## src/rtl/pri_irq_pkg.sv

```systemverilog
// Shared definitions for the priority interrupt controller.
//   MODE_FIXED / MODE_RR : encodings of the 'mode' input.
//   clog2()              : index-width helper used to derive W from N.
package pri_irq_pkg;

  localparam logic MODE_FIXED = 1'b0;
  localparam logic MODE_RR    = 1'b1;

  // Minimum of 1 bit so a degenerate channel count still yields a legal vector.
  function automatic int unsigned clog2(input int unsigned v);
    return (v <= 1) ? 1 : $clog2(v);
  endfunction

endpackage

```

## src/rtl/pri_rotate_enc.sv

```systemverilog
// Generalised (rotatable) priority encoder, purely combinational.
//   eligible : N request bits to arbitrate between
//   rr_ptr   : rotation point; used only in round-robin mode
//   mode     : MODE_FIXED = highest index wins, MODE_RR = search from rr_ptr-1 downwards
//   idx      : winning channel index (0 when none)
//   any      : at least one eligible bit is set
module pri_rotate_enc
  import pri_irq_pkg::*;
#(
  parameter int unsigned N = 8,
  parameter int unsigned W = clog2(N)
) (
  input  logic [N-1:0] eligible,
  input  logic [W-1:0] rr_ptr,
  input  logic         mode,
  output logic [W-1:0] idx,
  output logic         any
);

  int start;
  int cand;

  // Search order is start-1, start-2, ... wrapping, ending at start. Walking from the
  // lowest-priority slot upwards and letting later hits overwrite keeps it latch-free.
  always_comb begin
    idx   = '0;
    any   = 1'b0;
    cand  = 0;
    start = (mode == MODE_RR) ? int'(rr_ptr) % int'(N) : 0;
    for (int k = int'(N) - 1; k >= 0; k--) begin
      cand = (start + int'(N) - 1 - k) % int'(N);
      if (eligible[cand[W-1:0]]) begin
        idx = cand[W-1:0];
        any = 1'b1;
      end
    end
  end

endmodule

```

## src/rtl/pri_irq_ctrl.sv

```systemverilog
// Registered N-input priority encoder / interrupt controller.
//   clk, rst_n : clock, asynchronous active-low reset
//   req        : raw request lines
//   edge_sel   : per channel 1 = rising-edge capture, 0 = level capture
//   mask       : per channel grant enable
//   mode       : MODE_FIXED or MODE_RR
//   ack        : consumer has serviced channel y
//   y, valid   : granted index and its live flag (held until acked)
//   pending    : captured-request register
module pri_irq_ctrl
  import pri_irq_pkg::*;
#(
  parameter int unsigned N = 8,
  parameter int unsigned W = clog2(N)
) (
  input  logic         clk,
  input  logic         rst_n,
  input  logic [N-1:0] req,
  input  logic [N-1:0] edge_sel,
  input  logic [N-1:0] mask,
  input  logic         mode,
  input  logic         ack,
  output logic [W-1:0] y,
  output logic         valid,
  output logic [N-1:0] pending
);

  logic [N-1:0] pending_q, pending_d;
  logic [N-1:0] req_q;
  logic [W-1:0] y_q, y_d;
  logic         valid_q, valid_d;
  logic [W-1:0] rr_ptr_q, rr_ptr_d;

  logic [N-1:0] set, clr, eligible;
  logic [W-1:0] win_idx;
  logic         win_any;
  logic         accept;

  assign accept   = valid_q & ack;
  assign eligible = pending_q & mask;

  pri_rotate_enc #(
    .N (N),
    .W (W)
  ) u_enc (
    .eligible (eligible),
    .rr_ptr   (rr_ptr_q),
    .mode     (mode),
    .idx      (win_idx),
    .any      (win_any)
  );

  // Capture: set is OR-ed in after the clear so a coincident new event survives.
  always_comb begin
    set       = (edge_sel & req & ~req_q) | (~edge_sel & req);
    clr       = accept ? ({{(N-1){1'b0}}, 1'b1} << y_q) : '0;
    pending_d = (pending_q & ~clr) | set;
  end

  // Grant lock: a live grant only moves on ack, and then always through a bubble.
  always_comb begin
    y_d      = y_q;
    valid_d  = valid_q;
    rr_ptr_d = rr_ptr_q;
    if (valid_q) begin
      if (ack) begin
        valid_d  = 1'b0;
        y_d      = '0;
        rr_ptr_d = y_q;
      end
    end else if (win_any) begin
      valid_d = 1'b1;
      y_d     = win_idx;
    end else begin
      y_d = '0;
    end
  end

  always_ff @(posedge clk or negedge rst_n) begin
    if (!rst_n) begin
      pending_q <= '0;
      req_q     <= '0;
      y_q       <= '0;
      valid_q   <= 1'b0;
      rr_ptr_q  <= '0;
    end else begin
      pending_q <= pending_d;
      req_q     <= req;
      y_q       <= y_d;
      valid_q   <= valid_d;
      rr_ptr_q  <= rr_ptr_d;
    end
  end

  assign y       = y_q;
  assign valid   = valid_q;
  assign pending = pending_q;

endmodule
```

## config.mk

```make
export PLATFORM = ihp-sg13g2
export DESIGN_NAME = pri_irq_ctrl
export DESIGN_NICKNAME = d
export VERILOG_FILES = /design/src/rtl/pri_irq_pkg.sv /design/src/rtl/pri_rotate_enc.sv /design/src/rtl/pri_irq_ctrl.sv
export SDC_FILE = /design/constraint.sdc
export NUM_CORES = 1
export LEC_CHECK = 0
export BUFFER_PORTS_ARGS = -buffer_cell sg13g2_buf_2
export CORE_UTILIZATION = 51
export DETAILED_ROUTE_END_ITERATION = 16
export PLACE_DENSITY = 0.78
export SLEW_MARGIN = 15
export SYNTH_ARGS = -nofsm -noshare
export SYNTH_HDL_FRONTEND = slang
export SYNTH_SLANG_ARGS = --single-unit
```

## constraint.sdc

```tcl
create_clock -name clk -period 1.7 [get_ports clk]
set_clock_uncertainty 0.15 [all_clocks]
set_input_delay 0.34 -clock clk [delete_from_list [all_inputs] [get_ports clk]]
set_output_delay 0.34 -clock clk [all_outputs]
set_load 0.02 [all_outputs]
```

After elaboration in Yosys (flattened, before gate mapping)
Index checks and enable logic that the tools add are counted.
Widths: inputs -> output; s select.
- add/subtract/negate cells: 9
- magnitude comparators: 8
- equality and inequality tests: 1
- shift operators: 1
- multiplexer cells: 40
- bitwise operators: 11
- reductions and logical operators: 1
- operators by type and width (cell ; count):
    $and 8x8->8 ; 5
    $mux 3 ; 12
    $lt 3x4->1 const B ; 8
    $bmux 1 s3 ; 8
    $not 8->8 ; 3
    $mux 1 ; 19
    $or 8x8->8 ; 2
    $sub 3x3->3 const B ; 4
    $sub 3x2->3 const B ; 3
    $mux 8 ; 1
    $shl 1x3->8 const A ; 1
    $add 3x1->3 const B ; 1
    $sub 3x1->3 const B ; 1
    $ne 2x2->1 const B ; 1
    $reduce_and 2->1 ; 1
    $and 1x1->1 ; 1
- register bits: 23
- input bits: 28
- output and inout port bits: 12
- word-level logic and storage cells: 76

Longest topological paths before layout
Gate-level depths: netlist of run 1.
- depth after elaboration: 16
- gate-level depth with buffers: 10
- depth with buffers taken out: 8

Cells and area by module
From an unflattened synthesis of run 1, not the netlist that was laid out.
- cells, all modules: 247
- area total of the unflattened synthesis: 3512.5 um^2
- by module, submodules not included (module ; instances ; cells each ; area each (um^2) ; seq. area each (um^2)):
    pri_rotate_enc ; 1 ; 161 ; 1857.7 ; 0.0
    pri_irq_ctrl ; 1 ; 86 ; 1654.7 ; 1126.7

Worst setup path before layout of run 1
Ideal clock, no wire load.
- path type: in2reg
- start: input mode
- end: register y_q[0], in the netlist y[0]
- setup time: 0.138 ns
- data arrival time: 1.387 ns
- required time: 1.412 ns
- setup slack: 0.025 ns
- stages on the path: 9
- buffers on the path: 2
- cell sequence: buf_16 and2_2 buf_8 o21ai_1 mux4_1 a21oi_1 nand2b_1 a21o_1 a221oi_1
- word-level cells in the longest chain between the ends: 16
- elaborated cells on any way between the ends: 44
- classes of those cells: 9 x add/sub; 35 x mux
- ends and longest elaborated chain (what ; line ; RTL):
    start: declaration ; pri_irq_ctrl.sv:21 ; input logic mode,
    $mux 3 (*) ; pri_rotate_enc.sv:29 ; start = (mode == MODE_RR) ? int'(rr_ptr) % int'(N) : 0;
    $add 3x1->3 (*) ; pri_rotate_enc.sv:31 ; cand = (start + int'(N) - 1 - k) % int'(N);
    $sub 3x2->3 (*) ; pri_rotate_enc.sv:31 ;
    $sub 3x1->3 ; pri_rotate_enc.sv:31 ;
    $bmux 1 s3 ; pri_rotate_enc.sv:32 ; if (eligible[cand[W-1:0]]) begin
    $mux 1 (not written as such) ; pri_rotate_enc.sv:32 ;
    $mux 3 / $mux 1 (equally long branches) (8 in series) ; pri_rotate_enc.sv:32 ;
    $mux 3 (*) ; pri_irq_ctrl.sv:71 ; end else if (win_any) begin
    $mux 3 (*) ; pri_irq_ctrl.sv:65 ; if (valid_q) begin
    end signal: assignment ; pri_irq_ctrl.sv:89 ; y_q <= y_d;
    end: declaration ; pri_irq_ctrl.sv:30 ; logic [W-1:0] y_q, y_d;
Mark *: on every way between the ends. The rest lies on a longest branch, timed or not. The select of a mux whose other input is x is not followed.
A chain may end at the register's enable or synchronous reset.

Worst setup path after layout of run 1
- start: register rr_ptr_q[0]
- end: register y_q[0], in the netlist y[0]
- word-level cells in the longest chain between the ends: 16
- elaborated cells on any way between the ends: 44
- classes of those cells: 9 x add/sub; 35 x mux
- ends and longest elaborated chain (what ; line ; RTL):
    start: declaration ; pri_irq_ctrl.sv:32 ; logic [W-1:0] rr_ptr_q, rr_ptr_d;
    start signal: assignment ; pri_irq_ctrl.sv:91 ; rr_ptr_q <= rr_ptr_d;
    $mux 3 (*) ; pri_rotate_enc.sv:29 ;
    $add 3x1->3 (*) ; pri_rotate_enc.sv:31 ;
    $sub 3x2->3 (*) ; pri_rotate_enc.sv:31 ;
    $sub 3x1->3 ; pri_rotate_enc.sv:31 ;
    $bmux 1 s3 ; pri_rotate_enc.sv:32 ;
    $mux 1 (not written as such) ; pri_rotate_enc.sv:32 ;
    $mux 3 / $mux 1 (equally long branches) (8 in series) ; pri_rotate_enc.sv:32 ;
    $mux 3 (*) ; pri_irq_ctrl.sv:71 ;
    $mux 3 (*) ; pri_irq_ctrl.sv:65 ;
Marks and branches as above.

==> flow_summary_export.csv, run 1 <==
group,metric,value,unit
run_status,status,"finished clean",
layout,fin_cells,324,
layout,area_delta_synth_final,22.8,%
power_and_ir_drop,p_int,1.62,mW
routing,dr.pass1.iters,4,
clock_tree,cts_buffers,5,
routing,drc,0,
power_and_ir_drop,p_seq_share,36.2,%
floorplan,die_h,115,um
setup_path,crit_family,"compound AO/OA/AOI/OAI gates",
yosys,yosysWarnings,1,
routing,wl_per_cell,23.5,um
global_route,antenna_found_initial,0,
sta,final_hold_viol_count,0,
setup_path,worst-path-buf-inv,2,
yosys,syn-num-nets,256,
setup_path,worstPathArrival,1.55,ns
clock_tree,cts_hold_buffers,0,
clock_tree,cts_tree,"done",
clock_tree,clock_latency,0.19,ns
global_route,use_metal3,13.0,%
setup_path,timing.rr.end,"y[0]",
yosys,seq_area_frac_synth,34.5,%
yosys,ys_types,37,
global_route,grt-ovfl-total,0,
sta,worst_slew_pin_slew,0.286,ns
floorplan,die_w,115,um
sta,rsz0062_at_grt,"true",
setup_path,cp-end-kind,"flip-flop",
setup_path,start_kind,"flip-flop",
floorplan,ios,40,
routing,wl,7.60,mm
routing,postRouteAntennaNets,0,
power_and_ir_drop,power_frac_comb,55.4,%
clock_tree,htreeDepth,2,
power_and_ir_drop,pwr_density_cell,654,nW/um2
placement,dp_hpwl,6.52,mm
sta,setup_viol,0,
sta,max_freq,606,MHz
setup_path,crit_path_end,"y[0]",
routing,vias_per_cell,6.16,
layout,antenna_cells,0,
setup_path,critical_path.max_stage_delay,0.25,ns
setup_path,path_cells,"buf_2 > nand4_1 > o21ai_1 > buf_1 > mux4_1 > a21oi_1 > nand2b_1 > a21o_1 > a221oi_1",
sta,setup_ws,0.0498,ns
yosys,syn_area,3260,um2
global_route,grt_max_degree,9,
sta,drv_fanout,0,
setup_path,r2r-start,"rr_ptr_q[0]",
sta,drv_slew,0,
setup_path,critical_path.max_fanout,8,
routing,wl_metal4,538,um
routing,wl_metal3,3.26,mm
routing,vias,1997,
global_route,grt_pass1_vias,2016,
floorplan,taps,0,
yosys,synthCells,228,
power_and_ir_drop,peakVddDrop,3980,uV
placement,post-place-ws,-0.106,ns
yosys,synth-seq-cells,23,
setup_path,worstRegToRegCells,9,
layout,drive_gt1_share,22.5,%
global_route,busiest_layer,"Metal2",
clock_tree,clock-sinks,23,
clock_tree,clock_path_buffers,2,
setup_path,crit_required,1.60,ns
layout,final_util,66.6,%
floorplan,core_area,6020,um2
routing,first_iter_violations,173,
placement,numPortBuffers,39,
routing,wl_metal2,3.79,mm
worst_hold_path,hold_path_class,"in2reg",
yosys,syn_area_per_cell,14.3,um2
setup_path,critical-path-slowest-cell,"dfrbpq_2",
run,maxCapViolations,0,
power_and_ir_drop,p_clk_share,8.4,%
sta,finalCritPeriodShare,97.1,%
yosys,ys.flop_type,"dfrbpq_1",
setup_path,r2r_slack,0.05,ns
placement,routabilityCongestion,0.531,
global_route,grtUsagemetal4,0.550,%
power_and_ir_drop,p_switching,1.01,mW
clock_tree,clk_pin_slew_worst_paths,0.04,ns
placement,place_inst,314,
layout,fillers,314,
floorplan,row_count,20,
setup_path,startpoint,"rr_ptr_q[0]",
global_route,track_usage,8.50,%
setup_path,cp.depth,9,
clock_tree,cts-root-buf,"buf_4",
sta,finalCriticalPeriod,1.65,ns
setup_path,path_class,"reg2reg",
floorplan,fp.dieArea,13200,um2
power_and_ir_drop,swShare,38.4,%
floorplan,start_util,54.2,%
global_route,grt_pass1_wl,12.3,mm
power_and_ir_drop,leakage,149,nW
layout,fin_nets,353,
global_route,grtUsagemetal2,21.5,%
sta,maxSlewHeadroom,88.6,%
sta,fin_tns_setup,0,ns
==> power by group through the flow <==
stage	sequential [mW]	clock (mW)	combinational, mW
detailed placement	0.956	0	1.41
global route	0.967	0.245	1.60
CTS	0.950	0.227	1.41
global placement	0.952	0	1.38
floorplan	0.950	0	0.969
finish	0.949	0.222	1.45
==> cells by family (layout without fill, tap and decap cells) <==
kind of cell,count (synthesis),count (layout),synth area share [%]
multiplexers,16,16,11.0
AND/OR/NAND/NOR,104,104,27.3
flip-flops,23,23,34.5
XOR/XNOR,2,2,0.889
buffers and inverters,17,113,6.39
AO/OA/AOI/OAI,66,66,19.9
==> layout by cell type, fill, tap and decap left out, types with 5 or more instances in the layout <==
| master | n |
|---|---|
| a21oi_1 | 11 |
| a221oi_1 | 5 |
| a22oi_1 | 6 |
| buf_1 | 52 |
| buf_2 | 45 |
| buf_4 | 7 |
| dfrbpq_1 | 22 |
| inv_1 | 8 |
| mux2_1 | 8 |
| mux2_2 | 5 |
| nand2_1 | 42 |
| nand2_2 | 6 |
| nand4_1 | 8 |
| nor2_1 | 15 |
| o21ai_1 | 41 |
| or2_1 | 6 |
==> flip-flops by register name, summed over array words and instances, names as in the netlist <==
name,cells
valid,1
pending,8
rr_ptr_q,3
req_q,8
y,3
==> per-stage QoR <==
| step | hold slack, ns | power, mW | instance area [um2] |
|---|---|---|---|
| 6_report | 0.0866 | 2.62 | 4010 |
| 5_1_grt | 0.0720 | 2.81 | 4010 |
| 4_1_cts | 0.0811 | 2.59 | 3960 |
| 3_5_place_dp | 0.160 | 2.36 | 3880 |
| 3_3_place_gp | 0.150 | 2.33 | 3880 |
| 2_1_floorplan | 0.159 | 1.92 | 3260 |
==> cell usage after synthesis, types with 2 or more instances <==
library cell / number / area [um2]
nand2_1: 42 / 305
o21ai_1: 41 / 372
dfrbpq_1: 23 / 1130
nor2_1: 15 / 109
a21oi_1: 11 / 99.8
mux2_1: 8 / 145
nand4_1: 8 / 87.1
inv_1: 7 / 38.1
a22oi_1: 6 / 65.1
nand2_2: 6 / 65.3
or2_1: 6 / 54.4
a221oi_1: 5 / 72.6
mux2_2: 5 / 99.8
nor2b_1: 5 / 45.4
nand2b_1: 4 / 36.3
nand3_1: 4 / 36.3
nor3_1: 4 / 36.3
buf_8: 3 / 70.8
mux4_1: 3 / 114
a21o_1: 2 / 25.4
buf_1: 2 / 14.5
buf_2: 2 / 18.1
nor2_2: 2 / 21.8
==> worst register-to-register path, stage by stage (launching register included) <==
cell	delay [ns]
dfrbpq_2	0.25
buf_2	0.13
nand4_1	0.12
o21ai_1	0.11
buf_1	0.12
mux4_1	0.21
a21oi_1	0.09
nand2b_1	0.10
a21o_1	0.12
a221oi_1	0.13
==> routing by layer <==
metal,share of wire (%),vias up
Metal2,50,895
Metal5,0.092,-
Metal1,-,1025
Metal3,43,75
Metal4,7.1,2
==> layout make-up <==
cell class	count	area (um2)	area share, %
Inverter	8	45.4	1.13
Timing Repair Buffer	99	815	20.3
Multi-Input combinational cell	188	1940	48.5
Sequential cell	23	1130	28.1
Clock buffer	5	72.6	1.81
Clock inverter	1	5.44	0.136
==> worst min-delay path by stage <==
stage               startpoint    endpoint  slack [ns]  depth (start not counted)
finish                  req[1]    req_q[1]        0.09                          1
global placement    pending[0]  pending[0]        0.15                          2
floorplan             req_q[0]  pending[0]        0.16                          3
global route            req[1]    req_q[1]        0.07                          1
CTS                     req[2]    req_q[2]        0.08                          1
detailed placement  pending[6]  pending[6]        0.16                          2
==> repair_timing <==
item,in CTS,in global routing
gates resized for setup,1,3
pin swaps,0,4
setup endpoints to repair,2,4
cloned,0,0
setup buffers,0,4
Power figures use the tool's default switching activity.
==> run 2: changes to the inputs <==
- CORE_MARGIN: unset -> 20
- REMOVE_ABC_BUFFERS: unset -> 1
==> flow_summary_export.csv, run 2 (synthesis results as in run 1) <==
group,metric,value,unit
run_status,status,"finished clean",
clock_tree,cts_buffers,5,
clock_tree,htreeDepth,2,
setup_path,worstPathArrival,1.55,ns
sta,finalCritPeriodShare,95.7,%
floorplan,fp.dieArea,14400,um2
floorplan,die_w,120,um
power_and_ir_drop,pwr_density_cell,657,nW/um2
routing,vias_per_cell,6.28,
clock_tree,cts_tree,"done",
routing,first_iter_violations,181,
placement,dp_hpwl,6.45,mm
power_and_ir_drop,peakVddDrop,5630,uV
setup_path,critical_path.max_stage_delay,0.24,ns
routing,wl_per_cell,24.1,um
sta,drv_fanout,0,
setup_path,path_class,"reg2reg",
placement,routabilityCongestion,0.544,
power_and_ir_drop,fin_total_pwr,2.69,mW
sta,max_freq,614,MHz
sta,maxSlewHeadroom,89.4,%
floorplan,ios,40,
setup_path,critical_path.max_fanout,7,
layout,drive_gt1_share,24.2,%
sta,drv_slew,0,
setup_path,cp-end-kind,"flip-flop",
setup_path,path_cells,"and2_2 > buf_2 > buf_8 > mux2_2 > mux2_1 > inv_1 > a21oi_2 > nand4_1 > nor4_2 > a21oi_1",
floorplan,core_area,6020,um2
power_and_ir_drop,leakage,142,nW
clock_tree,clk_pin_slew_worst_paths,0.05,ns
clock_tree,clock_path_buffers,2,
clock_tree,clock_latency,0.19,ns
layout,final_common_cell,"buf_1",
routing,postRouteAntennaNets,0,
routing,drc,0,
setup_path,critical-path-slowest-cell,"dfrbpq_2",
layout,final_util,67.9,%
setup_path,crit_required,1.62,ns
floorplan,die_h,120,um
clock_tree,cts-root-buf,"buf_4",
sta,setup_viol,0,
layout,fin_nets,355,
sta,worst_slew_pin_slew,0.267,ns
setup_path,r2r_slack,0.07,ns
run,maxCapViolations,0,
routing,vias,2046,
layout,area_delta_synth_final,25.3,%
placement,numPortBuffers,39,
global_route,grt_pass1_vias,1949,
worst_hold_path,hold_path_class,"in2reg",
setup_path,worst-path-buf-inv,3,
layout,antenna_cells,0,
routing,dr.pass1.iters,4,
global_route,grt_pass1_wl,12.0,mm
clock_tree,clock-sinks,23,
global_route,track_usage,7.54,%
layout,final_cell_mix,"50 x buf_1, 45 x buf_2, 42 x nand2_1",
sta,final_hold_viol_count,0,
setup_path,start_kind,"flip-flop",
global_route,grt-ovfl-total,0,
global_route,antenna_found_initial,0,
clock_tree,cts_hold_buffers,0,
floorplan,taps,0,
floorplan,start_util,54.2,%
routing,wl,7.85,mm
sta,finalCriticalPeriod,1.63,ns
global_route,grt_max_degree,9,
floorplan,row_count,20,
setup_path,crit_family,"simple AND/OR/NAND/NOR gates",
[run 2: changes by cell type in the layout (fill, tap and decap cells not counted), sizes merged]
cell / delta
buf: +2
[run 2: metal layers]
metal   GRT usage [%]  vias up  wire (um)
Metal5              0        -        161
Metal4              0       15        512
Metal3           11.9       96       3250
Metal2           19.2      909       3920
Metal1              -     1026          -
[run 2: through the flow]
step	cell area (um2)	hold WS, ns	setup TNS [ns]	setup WS (ns)	cells
2_1_floorplan	3100	0.159	-0.139	-0.0820	219
3_3_place_gp	3830	0.157	-0.223	-0.123	308
3_5_place_dp	3830	0.163	-0.478	-0.213	308
4_1_cts	3920	0.0855	0	0.0271	314
5_1_grt	4090	0.0801	-0.0299	-0.0299	326
6_report	4090	0.0924	0	0.0726	326
[run 2: layout make-up]
cell class,instances,area (um2)
timing repair buffer,101,885
multi-input combinational,188,1950
clock buffer,5,72.6
fill,320,1930
sequential,23,1130
inverter,8,45.4
clock inverter,1,5.44
[run 2: worst paths after layout]
check,cells after the start,to,from
max,10,valid,rr_ptr_q[0]
min,1,req_q[2],req[2]
max reg2reg,10,valid,rr_ptr_q[0]
min reg2reg,2,pending[0],pending[0]
max in group asynchronous,2,pending[5],rst_n
min in group asynchronous,1,req_q[7],rst_n
[run 2: repair_timing]
item                                    in CTS  in global routing
setup buffers                                0                 12
pin swaps                                    0                 11
hold endpoints to repair                     0                  0
gates resized for setup                      2                 10
endpoints found under the setup margin       2                  3
[run 2: report_power, final]
part | internal (mW) | total, mW | switching (mW)
registers | 0.852 | 0.954 | 0.102
logic | 0.692 | 1.51 | 0.816
clock network | 0.110 | 0.225 | 0.115
==> run 3: changes to the inputs <==
- BUFFER_PORTS_ARGS: -buffer_cell sg13g2_buf_2 -> unset
- CORE_UTILIZATION: 51 -> 57
- DONT_BUFFER_PORTS: unset -> 1
- GPL_TIMING_DRIVEN: unset -> 0
- PLACE_DENSITY: 0.78 -> 0.77
==> flow_summary_export.csv, run 3 (synthesis results as in run 1) <==
group,metric,value,unit
run_status,status,"complete, but fails checks",
run_status,violations,"negative setup slack",
routing,vias,1849,
power_and_ir_drop,p_switching,1.00,mW
layout,final_common_cell,"o21ai_1",
floorplan,start_util,60.3,%
layout,final_cell_mix,"41 x o21ai_1, 40 x nand2_1, 25 x buf_1",
layout,regArea,1130,um2
placement,dp_hpwl,5.43,mm
sta,max_freq,587,MHz
global_route,antenna_found_initial,0,
clock_tree,cts_tree,"done",
clock_tree,clk_pin_slew_worst_paths,0.04,ns
setup_path,critical_path.max_fanout,8,
layout,drive_gt1_share,15.5,%
layout,fin_nets,287,
power_and_ir_drop,swShare,38.8,%
worst_hold_path,hold_path_class,"in2reg",
global_route,track_usage,7.44,%
layout,fillers,273,
routing,postRouteAntennaNets,0,
global_route,grt_max_degree,24,
placement,routabilityCongestion,0.524,
power_and_ir_drop,leakage,138,nW
sta,drv_slew,0,
sta,finalCritPeriodShare,100,%
sta,maxSlewHeadroom,87.4,%
routing,vias_per_cell,7.17,
layout,multi_input_area,1970,um2
sta,worst_slew_pin_slew,0.315,ns
routing,wl,7.38,mm
floorplan,taps,0,
routing,wl_per_cell,28.6,um
power_and_ir_drop,pwr_density_cell,729,nW/um2
clock_tree,clock_latency,0.19,ns
sta,finalCriticalPeriod,1.70,ns
floorplan,fp.dieArea,13400,um2
power_and_ir_drop,p_seq_share,38.2,%
setup_path,path_class,"reg2reg",
layout,antenna_cells,0,
layout,finalInstanceArea,3550,um2
power_and_ir_drop,p_clk_share,8.6,%
sta,final_hold_viol_count,0,
routing,dr.pass1.iters,4,
floorplan,row_count,19,
placement,placed_area,3170,um2
placement,place_inst,229,
sta,setup_viol,1,
layout,fin_cells,258,
layout,area_delta_synth_final,8.73,%
sta,setup_ws,-0.00264,ns
setup_path,worstPathArrival,1.59,ns
setup_path,start_kind,"flip-flop",
global_route,grt_pass1_vias,1745,
setup_path,worstRegToRegCells,10,
sta,rsz0062_at_grt,"true",
power_and_ir_drop,p_int,1.58,mW
floorplan,ios,40,
clock_tree,cts-root-buf,"buf_4",
worst_hold_path,whs_path_depth,0,
floorplan,die_h,116,um
routing,drc,0,
clock_tree,cts_buffers,5,
sta,drv_fanout,0,
power_and_ir_drop,peakVddDrop,5950,uV
power_and_ir_drop,power_frac_comb,53.2,%
global_route,grt-ovfl-total,0,
run,maxCapViolations,0,
clock_tree,htreeDepth,2,
floorplan,die_w,116,um
setup_path,crit_required,1.59,ns
clock_tree,clock-sinks,23,
global_route,grt_pass1_wl,11.2,mm
clock_tree,clock_path_buffers,2,
routing,first_iter_violations,157,
placement,numPortBuffers,0,
floorplan,core_area,5410,um2
setup_path,cp-end-kind,"flip-flop",
==> run 3: changes by cell type in the layout (fill, tap and decap cells not counted), moves of 3 or more <==
cell | previous run | this run
buf_2 | 45 | 2
mux2_1 | 8 | 5
mux2_2 | 5 | 8
buf_1 | 50 | 25
==> run 3: worst paths after layout <==
| kind | startpoint | to | slack (ns) |
|---|---|---|---|
| hold reg to reg | req_q[6] | pending[6] | 0.19 |
| setup reg to reg | rr_ptr_q[1] | y[0] | -0.003 |
| setup / recovery | rr_ptr_q[1] | y[0] | -0.003 |
| max in group asynchronous | rst_n | req_q[1] | 1.28 |
| min in group asynchronous | rst_n | req_q[3] | 0.09 |
| hold / removal | req[5] | req_q[5] | 0.02 |
==> run 3: power groups by stage <==
stage	Combinational, mW	Clock [mW]	Sequential [mW]
floorplan	0.851	0	0.973
global placement	1.03	0	1.03
detailed placement	1.13	0	0.982
CTS	1.26	0.225	0.986
global route	1.49	0.241	1.00
finish	1.38	0.221	0.989
==> run 3: worst max-delay path: stages, from the launching register on <==
cell	delay, ns
dfrbpq_1	0.20
buf_8	0.10
or3_1	0.14
nand3_1	0.06
buf_1	0.10
buf_1	0.17
nor2_1	0.08
a21oi_1	0.13
a21oi_1	0.12
a21o_1	0.13
a221oi_1	0.16
==> run 3: per-stage QoR <==
step	total power, mW	setup WS [ns]	setup TNS (ns)	hold WS [ns]	utilization [%]
floorplan	1.82	-0.0820	-0.139	0.159	-
global placement	2.06	-0.420	-1.31	0.162	57.3
detailed placement	2.11	-0.480	-1.62	0.171	58.6
CTS	2.47	0.00503	0	0.0178	63.5
global route	2.73	-0.0998	-0.311	0.00882	65.6
finish	2.59	-0.00264	-0.00264	0.0233	65.6
==> run 3: area by class of cell <==
| class | count | area share (%) |
|---|---|---|
| Sequential cell | 23 | 31.8 |
| Multi-Input combinational cell | 188 | 55.4 |
| Timing Repair Buffer | 33 | 9.36 |
| Clock buffer | 5 | 2.04 |
| Inverter | 8 | 1.28 |
| Clock inverter | 1 | 0.153 |
==> run 3: routing by layer <==
layer	vias to the layer above	global-route usage [%]	routed length (um)
Metal5	-	0	0
Metal4	0	0.528	662
Metal3	103	11.3	3180
Metal2	857	19.0	3540
Metal1	889	-	-
==> run 3: what timing repair did <==
action	4_1_cts	5_1_grt
gates resized for setup	18	7
pin swaps	11	17
setup buffers	16	9
endpoints found under the hold margin	0	0
endpoints found under the setup margin	4	4
hold buffers	0	0
